**config.mk**
```make
export PLATFORM = asap7
export DESIGN_NAME = bist_ctrl
export DESIGN_NICKNAME = d
export VERILOG_FILES = /design/src/rtl/bist_ctrl.sv
export SDC_FILE = /design/constraint.sdc
export NUM_CORES = 1
export LEC_CHECK = 0
export BUFFER_PORTS_ARGS = -buffer_cell BUFx2_ASAP7_75t_R
export CELL_PAD_IN_SITES_DETAIL_PLACEMENT = 0
export CELL_PAD_IN_SITES_GLOBAL_PLACEMENT = 1
export CORE_UTILIZATION = 46
export CORNER = TC
export CTS_CLUSTER_DIAMETER = 8
export DETAILED_ROUTE_END_ITERATION = 10
export GPL_TIMING_DRIVEN = 0
export PLACE_DENSITY = 0.92
export SLEW_MARGIN = 20
export SYNTH_ARGS = -nofsm -noshare
export SYNTH_HDL_FRONTEND = slang
export SYNTH_SLANG_ARGS = --single-unit
```
**constraint.sdc**
```tcl
# times in ps, capacitances in fF
create_clock -name clk -period 580 [get_ports clk]
set_clock_uncertainty 20 [all_clocks]
set_input_delay 87 -clock clk [delete_from_list [all_inputs] [get_ports clk]]
set_output_delay 87 -clock clk [all_outputs]
set_load 5 [all_outputs]
```
**src/rtl/bist_ctrl.sv**
```systemverilog
// bist_ctrl: sequences one BIST session: clear the pattern generator and
// signature registers, apply N_PAT patterns, wait CMP_LAT cycles for the
// comparator, then latch pass/fail and pulse done.
// Optional build macro BIST_CTRL_STICKY_ERR_EN: keep a sticky error flag over
// RUN/WAIT/EVAL so that any mismatch seen during the session fails it.
module bist_ctrl #(
  parameter int N_PAT   = 7,  // 1..15
  parameter int CMP_LAT = 1   // 0..3
) (
  input  logic       clk,
  input  logic       reset,
  input  logic       start,
  input  logic       abort,
  input  logic       e,
  output logic       enable,
  output logic       tpg_clr,
  output logic [3:0] pat_cnt,
  output logic       busy,
  output logic       done,
  output logic       pass,
  output logic       fail
);

  typedef enum logic [2:0] {IDLE, CLEAR, RUN, WAIT, EVAL, DONE} state_t;

  localparam logic [3:0] PAT_LAST  = 4'(N_PAT - 1);
  localparam logic [1:0] WAIT_LAST = 2'((CMP_LAT > 0) ? CMP_LAT - 1 : 0);

  state_t     state_q, state_d;
  logic [3:0] pat_q, pat_d;
  logic [1:0] wcnt_q, wcnt_d;
  logic       pass_q, pass_d;
  logic       fail_q, fail_d;
  logic       eval_err;

`ifdef BIST_CTRL_STICKY_ERR_EN
  logic err_q, err_d;

  // Sticky mismatch flag: set while testing, cleared by CLEAR or reset
  always_comb begin
    err_d = err_q;
    if (state_q == CLEAR) err_d = 1'b0;
    else if (e && (state_q inside {RUN, WAIT, EVAL})) err_d = 1'b1;
  end

  // Error flag register
  always_ff @(posedge clk or negedge reset) begin
    if (!reset) err_q <= 1'b0;
    else        err_q <= err_d;
  end

  assign eval_err = err_q | e;
`else
  assign eval_err = e;
`endif

  // Next-state, pattern index, wait counter and verdict logic
  always_comb begin
    state_d = state_q;
    pat_d   = pat_q;
    wcnt_d  = wcnt_q;
    pass_d  = pass_q;
    fail_d  = fail_q;
    case (state_q)
      IDLE: if (start && !abort) begin
        state_d = CLEAR;
        pat_d   = 4'd0;
        pass_d  = 1'b0;
        fail_d  = 1'b0;
      end
      CLEAR: begin
        state_d = RUN;
        pat_d   = 4'd0;
      end
      RUN: begin
        if (pat_q == PAT_LAST) begin
          // pat_cnt parks on the last index through WAIT/EVAL
          state_d = (CMP_LAT > 0) ? WAIT : EVAL;
          wcnt_d  = 2'd0;
        end else begin
          pat_d = pat_q + 4'd1;
        end
      end
      WAIT: begin
        if (wcnt_q == WAIT_LAST) state_d = EVAL;
        else                     wcnt_d  = wcnt_q + 2'd1;
      end
      EVAL: begin
        state_d = DONE;
        fail_d  = eval_err;
        pass_d  = ~eval_err;
      end
      DONE:    state_d = IDLE;
      default: state_d = IDLE;
    endcase
    // Abort wins over everything once a session is in progress
    if (abort && state_q != IDLE) begin
      state_d = IDLE;
      pat_d   = 4'd0;
      pass_d  = 1'b0;
      fail_d  = 1'b0;
    end
  end

  // State and datapath registers
  always_ff @(posedge clk or negedge reset) begin
    if (!reset) begin
      state_q <= IDLE;
      pat_q   <= 4'd0;
      wcnt_q  <= 2'd0;
      pass_q  <= 1'b0;
      fail_q  <= 1'b0;
    end else begin
      state_q <= state_d;
      pat_q   <= pat_d;
      wcnt_q  <= wcnt_d;
      pass_q  <= pass_d;
      fail_q  <= fail_d;
    end
  end

  // Output decode straight from state so reset clears outputs immediately
  always_comb begin
    enable  = state_q inside {RUN, WAIT, EVAL};
    tpg_clr = (state_q == CLEAR);
    busy    = (state_q != IDLE);
    done    = (state_q == DONE);
    pat_cnt = pat_q;
    pass    = pass_q;
    fail    = fail_q;
  end

endmodule

```
==> implementation parameters, run 1 <==
Parameter                              Value

Routing
  M3 wire len    94 um
  Wire length on M4    between 10 and 15 um
  Number of nets with antenna violations after routing    0
  Routed vias/inst    5.70
  Post-route DRC    0
  M2 Wirelength    67 um
  Starting DRC count in detailed routing    14
  Average wire per standard cell    about 1.3 um
  Vias post-DR    798
  Highest routed layer    M5
  Drt total wl    182 um
  Number of search-and-repair iterations in the first detailed-routing pass    2

Final layout
  Share of the core filled with cells    between 60% and 70%
  Area added between synthesis and finish    26.6%
  Post-route standard cell area excluding fillers    13.0 um^2
  NumNets Final    112
  Number of antenna repair diodes    0
  Cell Count, Final, Fillers Out    between 100 and 150
  Filler Cells Inserted    around 130
  Ratio of cells with drive above 1 in the final layout    between 30% and 40%

Worst setup path
  Delay of the slowest cell on the worst path    ~87 ps
  Master of the slowest instance on the critical path    DFFASRHQNx1_ASAP7_75t_R
  Setup slack on the worst flop-to-flop path    294 ps
  Startpoint-to-endpoint class of the critical path    flop to output port
  Arrival @ worst endpoint    240 ps
  Worst R2R Path Depth    5
  Worst flop-to-flop path endpoint    state_q[1]$_DFFE_PN0P_
  Type of origin of the critical path    flop
  Worst flop-to-flop path startpoint    state_q[0]$_DFFE_PN0P_
  Critical path startpoint    state_q[0]$_DFFE_PN0P_
  Cell-by-cell listing of the critical path    AND2x4, AND2x2, OR2x2, BUFx2
  Timing endpoint of the critical path    enable
  Worst-path fanout max    7
  Critical Path RT    473 ps
  Critical path endpoint category    output port

Pwr
  Internal Power    between 50 and 60 uW
  Share of power burned in combinational logic    61.7%
  Worst supply voltage drop on vdd    0.00214 V
  Fraction of power consumed by sequential logic    24.7%
  Switching power    48.2 uW
  Power density of the placed cells    8000 nW/um^2
  Lkg Pwr    9.45 nW
  Final total power    approximately 100 uW
  Portion of total power attributed to the clock network    13.6%
  Net switching fraction of the power    46.1%

Global route
  Wire length of the first global-routing pass    314 um
  GRT Resource Usage Total    5.52%
  Largest net degree at the start of global routing    12
  Vias in the first global route    approximately 740
  Leftover overflow at the end of global routing    0

Synthesis
  Synthesized flop and latch total    11
  Fraction of the mapped netlist area in adder cells    1.27%
  Yosys cell types    28
  Instance count of the mapped netlist    just under 80
  Yosys synthesis warning count    1
  Combinational family with the most area after synthesis    simple AND/OR/NAND/NOR gates
  Fraction of the yosys area taken by sequential cells    40.5%
  Area share of xor/xnor cells in the synthesized design    0%
  Post-Syn Area    roughly 10 um^2
  Share of the synthesized area in compound gates (AO/OA/AOI/OAI)    23.3%
  Mean Syn Cell Area    between 0.1 and 0.15 um^2
  Fraction of the mapped netlist area in simple logic gates    26.7%

Clocking
  Total CTS buffers    3
  Post-CTS sizing    0
  Deepest clock path buffer count    2
  Root buffer cell    BUFx2_ASAP7_75t_R
  Clock Sinks    11
  Worst-Skew Late Latency    39 ps
  Clock transition at the register clock pins on the worst setup and hold paths after CTS    between 20 and 25 ps
  Clock tree from TritonCTS    done
  Post-cts hold buffer count    0
  Max H-tree Level    1
  Post-CTS setup buffer count    0

STA
  Hold violation total from the final report    0
  Smallest setup slack after layout    233 ps
  Tmin final    347 ps
  Total negative slack for setup checks    0 ps
  Worst Max-Slew Pin Slew    69.8 ps
  Normalized max-slew margin    78.2%
  Unrepaired setup endpoints after global routing    no
  Max Clk Rate    ~2900 MHz
  Final worst hold slack    23.7 ps
  Share of the clock period used by the worst path    59.8%
  Number of max-slew violations in the final report    0
  Setup-violating endpoint count in the final report    0

Floorplanning
  Height of the chip    6.73 um
  Die W    a little under 7 um
  Core Footprint    21.6 um^2
  Die area    45.3 um^2
  Number of top-level design ports    15
  Initial core utilization    47.8%
  Row Count    17

Job
  Max-cap viol count    0

Placement
  Pre-CTS setup slack    280 ps
  Placed Cells incl. Taps    roughly 140
  DP HPWL    150 um
  GP Congestion    ~0.5
  Cell area after placement    12.8 um^2
  Input/output buffers    14

Hold path
  Hold Crit Class    input pin to async pin

Run status
  Outcome    completed
[layout by cell type (no fill, tap or decap)]
cell and instances:
BUFx2_ASAP7_75t_R 18, DFFASRHQNx1_ASAP7_75t_R 11, TIEHIx1_ASAP7_75t_R 11, INVx1_ASAP7_75t_R 10, AND3x1_ASAP7_75t_R 8, AO21x1_ASAP7_75t_R 8, AND2x2_ASAP7_75t_R 7, NAND2x1_ASAP7_75t_R 5
NOR2x1_ASAP7_75t_R 4, OA211x2_ASAP7_75t_R 3, OAI21x1_ASAP7_75t_R 2, AO32x1_ASAP7_75t_R 2, INVx3_ASAP7_75t_R 1, INVx2_ASAP7_75t_R 1, BUFx3_ASAP7_75t_R 1, BUFx6f_ASAP7_75t_R 1
AND2x4_ASAP7_75t_R 1, OR2x2_ASAP7_75t_R 1, OR4x2_ASAP7_75t_R 1, AND4x2_ASAP7_75t_R 1, AOI211x1_ASAP7_75t_R 1, MAJx2_ASAP7_75t_R 1, AO21x2_ASAP7_75t_R 1, OA21x2_ASAP7_75t_R 1
AOI21x1_ASAP7_75t_R 1, AO221x2_ASAP7_75t_R 1, OR3x1_ASAP7_75t_R 1, AND4x1_ASAP7_75t_R 1, AO211x2_ASAP7_75t_R 1
[cells in the mapped netlist]
library cell	instances	share of area (%)
DFFASRHQNx1_ASAP7_75t_R	11	40
INVx1_ASAP7_75t_R	10	4.2
AND3x1_ASAP7_75t_R	8	6.8
AO21x1_ASAP7_75t_R	8	6.8
AND2x2_ASAP7_75t_R	7	5.9
NAND2x1_ASAP7_75t_R	5	4.2
NOR2x1_ASAP7_75t_R	4	3.4
OA211x2_ASAP7_75t_R	3	3.4
AO32x1_ASAP7_75t_R	2	2.3
OAI21x1_ASAP7_75t_R	2	2.3
AND2x4_ASAP7_75t_R	1	1.4
AND4x1_ASAP7_75t_R	1	0.99
AND4x2_ASAP7_75t_R	1	1.1
AO211x2_ASAP7_75t_R	1	2.3
AO21x2_ASAP7_75t_R	1	0.99
AO221x2_ASAP7_75t_R	1	1.6
AOI211x1_ASAP7_75t_R	1	1.7
AOI21x1_ASAP7_75t_R	1	1.1
BUFx3_ASAP7_75t_R	1	0.85
BUFx6f_ASAP7_75t_R	1	1.4
INVx2_ASAP7_75t_R	1	0.57
INVx3_ASAP7_75t_R	1	0.71
MAJx2_ASAP7_75t_R	1	1.3
OA21x2_ASAP7_75t_R	1	0.99
OR2x2_ASAP7_75t_R	1	0.85
OR3x1_ASAP7_75t_R	1	0.85
OR4x2_ASAP7_75t_R	1	1.1
TIEHIx1_ASAP7_75t_R	1	0.42
[logic make-up after synthesis]
family                   Yosys count
AO/OA/AOI/OAI                     21
flip-flops                        11
AND/OR/NAND/NOR                   30
buffers and inverters             14
adder cells (fa/ha/maj)            1
other                              1
[worst max-delay path, delay by kind of cell (launching register included)]
kind,cells,cell delay [ps]
and+or+nand+nor,3,85
buffers and inverters,1,26
DFF,1,87
[worst min path at each step]
stage,startpoint,to
3_3_place_gp,fail$_DFFE_PN0P_,fail$_DFFE_PN0P_
2_1_floorplan,reset,fail$_DFFE_PN0P_
4_1_cts,reset,pat_cnt[1]$_DFFE_PN0P_
5_1_grt,reset,state_q[0]$_DFFE_PN0P_
3_5_place_dp,fail$_DFFE_PN0P_,fail$_DFFE_PN0P_
6_report,reset,pat_cnt[2]$_DFFE_PN0P_
[routing by layer]
layer	global-route usage [%]	vias up
M1	-	311
M2	12.1	438
M3	11.2	36
M4	1.75	13
M5	1.89	0
M6	0	0
M7	0	-
[state kept, by name (all words and copies together), names as in the netlist]
name     count
wcnt_q       2
pat_cnt      4
fail         1
pass         1
state_q      3
[power by group through the flow]
stage,clock network [mW],logic (mW),registers [mW]
finish,0.0142,0.0644,0.0258
global placement,0,0.0641,0.0263
detailed placement,0,0.0646,0.0263
CTS,0.0145,0.0647,0.0259
global route,0.0152,0.0673,0.0263
floorplan,0,0.0539,0.0256
[cell type report]
cell class | count | area, um^2 | share of cell area, %
well taps | 34 | 0.991 | 7.60
repair buffers | 14 | 1.02 | 7.82
plain buffers | 2 | 0.233 | 1.79
multi-input cells | 52 | 5.29 | 40.6
inverters | 12 | 0.569 | 4.36
tie cells | 11 | 0.481 | 3.69
clock buffers | 4 | 0.292 | 2.23
flip-flops and latches | 11 | 4.17 | 32.0
(Power assumes the default switching activity.)
==> inputs of run 2 (changes only) <==
--- a/config.mk
+++ b/config.mk
@@ -8,12 +8,12 @@
 export BUFFER_PORTS_ARGS = -buffer_cell BUFx2_ASAP7_75t_R
 export CELL_PAD_IN_SITES_DETAIL_PLACEMENT = 0
 export CELL_PAD_IN_SITES_GLOBAL_PLACEMENT = 1
-export CORE_UTILIZATION = 46
+export CORE_UTILIZATION = 42
 export CORNER = TC
 export CTS_CLUSTER_DIAMETER = 8
 export DETAILED_ROUTE_END_ITERATION = 10
 export GPL_TIMING_DRIVEN = 0
-export PLACE_DENSITY = 0.92
+export PLACE_DENSITY = 0.86
 export SLEW_MARGIN = 20
 export SYNTH_ARGS = -nofsm -noshare
 export SYNTH_HDL_FRONTEND = slang
==> constraint.sdc (replaced) <==
# times in ps, capacitances in fF
create_clock -name clk -period 320 [get_ports clk]
set_clock_uncertainty 20 [all_clocks]
set_input_delay 48 -clock clk [delete_from_list [all_inputs] [get_ports clk]]
set_output_delay 48 -clock clk [all_outputs]
set_load 5 [all_outputs]
==> run 2 against run 1 <==
Hold slack got worse by 23 ps. Routed wire length unchanged. Clock power increased by 83%. Critical path depth unchanged. First-iteration DRC count increased by 50%. Register-to-register slack got worse by 260 ps. Design area increased by 1.0%. Setup slack got worse by 220 ps. Core utilization decreased by 5.3 points. Sequential share of layout area decreased by 0.32 points. Critical path type unchanged. Largest power group unchanged.
==> implementation parameters, run 2 (same netlist as run 1, synthesis figures left out) <==
Parameter                              Value

STA
  Share of the clock period used by the worst path    95.9%
  Hold violation total from the final report    0
  Unrepaired setup endpoints after global routing    no
  Final worst hold slack    0.250 ps
  Total negative slack for setup checks    0 ps
  Tmin final    ~300 ps
  Max Clk Rate    3260 MHz
  Number of max-slew violations in the final report    0
  Normalized max-slew margin    78.6%
  Worst Max-Slew Pin Slew    68.6 ps
  Setup-violating endpoint count in the final report    0

Hold path
  Hold Crit Class    input pin to async pin

Global route
  Largest net degree at the start of global routing    12
  Leftover overflow at the end of global routing    0
  Wire length of the first global-routing pass    322 um
  Vias in the first global route    771
  GRT Resource Usage Total    5.06%

Clocking
  Root buffer cell    BUFx2_ASAP7_75t_R
  Deepest clock path buffer count    2
  Total CTS buffers    3
  Max H-tree Level    1
  Worst-Skew Late Latency    40 ps
  Clock tree from TritonCTS    done
  Clock Sinks    11
  Clock transition at the register clock pins on the worst setup and hold paths after CTS    between 20 and 25 ps

Routing
  Starting DRC count in detailed routing    21
  Average wire per standard cell    1.27 um
  Post-route DRC    0
  Number of search-and-repair iterations in the first detailed-routing pass    3
  Drt total wl    182 um
  Number of nets with antenna violations after routing    0
  Routed vias/inst    5.43
  Vias post-DR    776

Worst setup path
  Startpoint-to-endpoint class of the critical path    flop to output port
  Critical path endpoint category    output port
  Critical Path RT    252 ps
  Worst R2R Path Depth    5
  Worst-path fanout max    7
  Arrival @ worst endpoint    239 ps
  Type of origin of the critical path    flop

Final layout
  Ratio of cells with drive above 1 in the final layout    39.3%
  Most common library cell in the layout ignoring fill and taps    BUFx2_ASAP7_75t_R
  Filler Cells Inserted    148
  NumNets Final    113
  Number of antenna repair diodes    0
  Flip-flop count of the largest register, all copies and words added    4
  Most frequent cells in the layout    BUFx2_ASAP7_75t_R, DFFASRHQNx1_ASAP7_75t_R, TIEHIx1_ASAP7_75t_R, INVx1_ASAP7_75t_R
  Area added between synthesis and finish    27.9%

Pwr
  Worst supply voltage drop on vdd    0.00458 V
  Lkg Pwr    approximately 9.5 nW
  Power density of the placed cells    14300 nW/um^2

Job
  Max-cap viol count    0

Placement
  Input/output buffers    14
  GP Congestion    0.476
  DP HPWL    ~150 um

Floorplanning
  Number of top-level design ports    15
  Core Footprint    23.9 um^2
  Die W    6.95 um
  Initial core utilization    43.2%
  Height of the chip    6.95 um
  Die area    48.4 um^2
  Row Count    18

Run status
  Outcome    completed
## run 2: metal layers
| layer | vias to the layer above | wire length (um) | global-route usage, % |
|---|---|---|---|
| M1 | 313 | - | - |
| M2 | 428 | 74 | 10.4 |
| M3 | 25 | 89 | 9.77 |
| M4 | 10 | 10 | 2.04 |
| M5 | 0 | 8 | 2.70 |
| M6 | 0 | 0 | 0 |
| M7 | - | 0 | 0 |
## run 2: area by class of cell
type / count / area [um^2] / share of cell area, %
Multi-Input combinational cell: 52 / 5.29 / 40.2
Tap cell: 36 / 1.05 / 7.96
Clock buffer: 4 / 0.292 / 2.21
Timing Repair Buffer: 15 / 1.09 / 8.30
Buffer: 2 / 0.233 / 1.77
Sequential cell: 11 / 4.17 / 31.6
Inverter: 12 / 0.569 / 4.31
Tie cell: 11 / 0.481 / 3.65
## run 2: through the flow
stage | total power [mW] | area (um^2) | util, % | setup WS (ps) | cells
global placement | 0.164 | 12.8 | 53.7 | 36.8 | 138
CTS | 0.190 | 13.2 | 55.2 | 11.7 | 143
floorplan | 0.144 | 10.7 | - | 50.1 | 88
detailed placement | 0.164 | 12.8 | 53.7 | 37.0 | 138
finish | 0.189 | 13.2 | 55.2 | 13.0 | 143
global route | 0.198 | 13.2 | 55.2 | 4.42 | 143
## run 2: where the power goes
part           switching, mW  internal, mW
sequential            0.0100        0.0369
clock                 0.0133        0.0127
combinational         0.0636        0.0526
total                 0.0869         0.102
## run 2: worst max-delay path, cell delays in order (launching register included)
cell and delay [ps]:
DFFASRHQNx1_ASAP7_75t_R 87, AND2x4_ASAP7_75t_R 37, AND2x2_ASAP7_75t_R 24, OR2x2_ASAP7_75t_R 24
BUFx2_ASAP7_75t_R 26
## run 2: repair_timing
| action | in CTS | in global routing |
|---|---|---|
| hold endpoints to repair | 11 | 0 |
| hold buffers | 1 | 0 |
| gates resized for setup | 0 | 0 |
| setup endpoints to repair | 0 | 0 |
| setup buffers | 0 | 0 |
## run 2: final timing paths
kind | slack [ps] | end | start
min in group clk | 11 | fail$_DFFE_PN0P_ | e
max in group asynchronous | 263 | state_q[0]$_DFFE_PN0P_ | reset
worst min register to register | 48 | fail$_DFFE_PN0P_ | fail$_DFFE_PN0P_
worst max-delay path | 13 | enable | state_q[0]$_DFFE_PN0P_
worst min-delay path | 0.3 | wcnt_q[1]$_DFFE_PN0P_ | reset
worst max register to register | 36 | state_q[1]$_DFFE_PN0P_ | state_q[0]$_DFFE_PN0P_
==> inputs of run 3 (changes only) <==
--- a/config.mk
+++ b/config.mk
@@ -5,7 +5,7 @@
 export SDC_FILE = /design/constraint.sdc
 export NUM_CORES = 1
 export LEC_CHECK = 0
-export BUFFER_PORTS_ARGS = -buffer_cell BUFx2_ASAP7_75t_R
+export BUFFER_PORTS_ARGS = -buffer_cell BUFx3_ASAP7_75t_R
 export CELL_PAD_IN_SITES_DETAIL_PLACEMENT = 0
 export CELL_PAD_IN_SITES_GLOBAL_PLACEMENT = 1
 export CORE_UTILIZATION = 42
@@ -14,6 +14,7 @@
 export DETAILED_ROUTE_END_ITERATION = 10
 export GPL_TIMING_DRIVEN = 0
 export PLACE_DENSITY = 0.86
+export REMOVE_ABC_BUFFERS = 1
 export SLEW_MARGIN = 20
 export SYNTH_ARGS = -nofsm -noshare
 export SYNTH_HDL_FRONTEND = slang
==> run 3 against run 2 <==
Clock power barely moved. Fmax fell by 0.54%. Critical path type unchanged. Die area is the same. Largest cell class unchanged. Highest routed layer unchanged. Register-to-register slack worse by 6 ps.
==> implementation parameters, run 3 (same netlist as run 1, synthesis figures left out) <==
Parameter                              Value

Run status
  Outcome    completed

Worst setup path
  Worst R2R Path Depth    5
  Type of origin of the critical path    flop
  Critical path endpoint category    output port
  Arrival @ worst endpoint    approximately 240 ps
  Critical Path RT    252 ps
  Startpoint-to-endpoint class of the critical path    flop to output port
  Setup slack on the worst flop-to-flop path    roughly 30 ps
  Worst flop-to-flop path startpoint    state_q[0]$_DFFE_PN0P_
  Worst-path fanout max    11
  Worst flop-to-flop path endpoint    state_q[1]$_DFFE_PN0P_

Routing
  Drt total wl    ~180 um
  Average wire per standard cell    1.29 um
  Wire length on M4    12 um
  Starting DRC count in detailed routing    12
  Post-route DRC    0
  Vias post-DR    800
  Number of nets with antenna violations after routing    0
  Routed vias/inst    between 5 and 6
  Highest routed layer    M5
  M3 wire len    85 um
  Number of search-and-repair iterations in the first detailed-routing pass    3
  M2 Wirelength    75 um

Final layout
  Number of antenna repair diodes    0
  Most common library cell in the layout ignoring fill and taps    BUFx3_ASAP7_75t_R
  Flip-flop count of the largest register, all copies and words added    4
  Area added between synthesis and finish    28.3%
  NumNets Final    112
  Share of the core filled with cells    55.4%
  Ratio of cells with drive above 1 in the final layout    between 30% and 40%
  Most frequent cells in the layout    BUFx3_ASAP7_75t_R, DFFASRHQNx1_ASAP7_75t_R, TIEHIx1_ASAP7_75t_R, INVx1_ASAP7_75t_R

Hold path
  Worst Hold Endpoint    fail$_DFFE_PN0P_
  Hold Crit Class    input pin to flop
  Number of instances on the worst hold path    2
  Worst Hold Launch    e

Floorplanning
  Core Footprint    approximately 24 um^2
  Die W    6.95 um
  Row Count    18
  Height of the chip    6.95 um
  Initial core utilization    43.2%
  Number of top-level design ports    15
  Die area    a little under 50 um^2

Clocking
  Max H-tree Level    1
  Worst-Skew Late Latency    around 40 ps
  Post-CTS setup buffer count    0
  Clock transition at the register clock pins on the worst setup and hold paths after CTS    21 ps
  Clock tree from TritonCTS    done
  Clock Sinks    11
  Total CTS buffers    3
  Root buffer cell    BUFx2_ASAP7_75t_R
  Deepest clock path buffer count    2

Pwr
  Power density of the placed cells    14200 nW/um^2
  Lkg Pwr    about 10 nW
  Worst supply voltage drop on vdd    slightly below 0.005 V

STA
  Share of the clock period used by the worst path    96.5%
  Hold violation total from the final report    0
  Total negative slack for setup checks    0 ps
  Tmin final    309 ps
  Unrepaired setup endpoints after global routing    no
  Max Clk Rate    3240 MHz
  Number of max-slew violations in the final report    0
  Worst Max-Slew Pin Slew    81.7 ps
  Setup-violating endpoint count in the final report    0
  Normalized max-slew margin    between 70% and 80%

Global route
  Vias in the first global route    roughly 760
  Leftover overflow at the end of global routing    0
  Wire length of the first global-routing pass    321 um
  Largest net degree at the start of global routing    12
  GRT Resource Usage Total    5.05%

Job
  Max-cap viol count    0

Placement
  DP HPWL    about 140 um
  Input/output buffers    14
  GP Congestion    0.476
==> run 3: cell types whose count changed in the layout (fill, tap and decap cells not counted), sizes merged <==
cell	previous run	this run
BUF	21	20
==> run 3: area by class of cell <==
class                   instances  area (um^2)
fillers                       152         10.7
tie cells                      11        0.481
well taps                      36         1.05
flip-flops and latches         11         4.17
repair buffers                 16         1.37
inverters                      12        0.569
multi-input cells              52         5.29
clock buffers                   4        0.292
==> run 3: worst max path at each step <==
| stage | cells after the start | from | slack, ps | end |
|---|---|---|---|---|
| 5_1_grt | 4 | state_q[1]$_DFFE_PN0P_ | 4 | enable |
| 6_report | 4 | state_q[2]$_DFFE_PN0P_ | 11 | enable |
| 3_3_place_gp | 5 | state_q[0]$_DFFE_PN0P_ | 34 | state_q[1]$_DFFE_PN0P_ |
| 2_1_floorplan | 5 | state_q[1]$_DFFE_PN0P_ | 49 | state_q[0]$_DFFE_PN0P_ |
| 4_1_cts | 4 | state_q[1]$_DFFE_PN0P_ | 11 | enable |
| 3_5_place_dp | 5 | state_q[0]$_DFFE_PN0P_ | 35 | state_q[1]$_DFFE_PN0P_ |
==> run 3: what timing repair did <==
item	CTS	global route
gates resized for setup	0	0
hold endpoints to repair	11	0
hold buffers	2	0
==> run 3: worst max-delay path, cell delays in order, from the launching register on <==
cell	delay, ps
DFFASRHQNx1_ASAP7_75t_R	92
INVx1_ASAP7_75t_R	27
AND2x2_ASAP7_75t_R	32
OR2x2_ASAP7_75t_R	24
BUFx3_ASAP7_75t_R	23
==> run 3: stage by stage <==
step           setup slack [ps]  area (um^2)  instances  total power, mW  hold slack (ps)
2_1_floorplan              49.3         10.5         86            0.139             6.84
3_3_place_gp               34.3         12.8        136            0.162             26.9
3_5_place_dp               35.0         12.8        136            0.163             27.0
4_1_cts                    11.0         13.2        142            0.189             10.3
5_1_grt                    3.77         13.2        142            0.197             9.35
6_report                   11.3         13.2        142            0.188             10.0
==> run 3: layer usage <==
metal  vias to the layer above  GRT usage (%)
M6                           0              0
M5                           0           2.96
M3                          35           9.31
M7                           -              0
M1                         311              -
M4                           9           1.45
M2                         445           11.2
==> run 3: report_power, final <==
group | internal (mW) | switching, mW | leakage (nW) | total, mW
Sequential | 0.0370 | 0.0152 | 1.61 | 0.0522
Combinational | 0.0521 | 0.0581 | 7.96 | 0.110
Clock | 0.0127 | 0.0133 | 0.273 | 0.0259
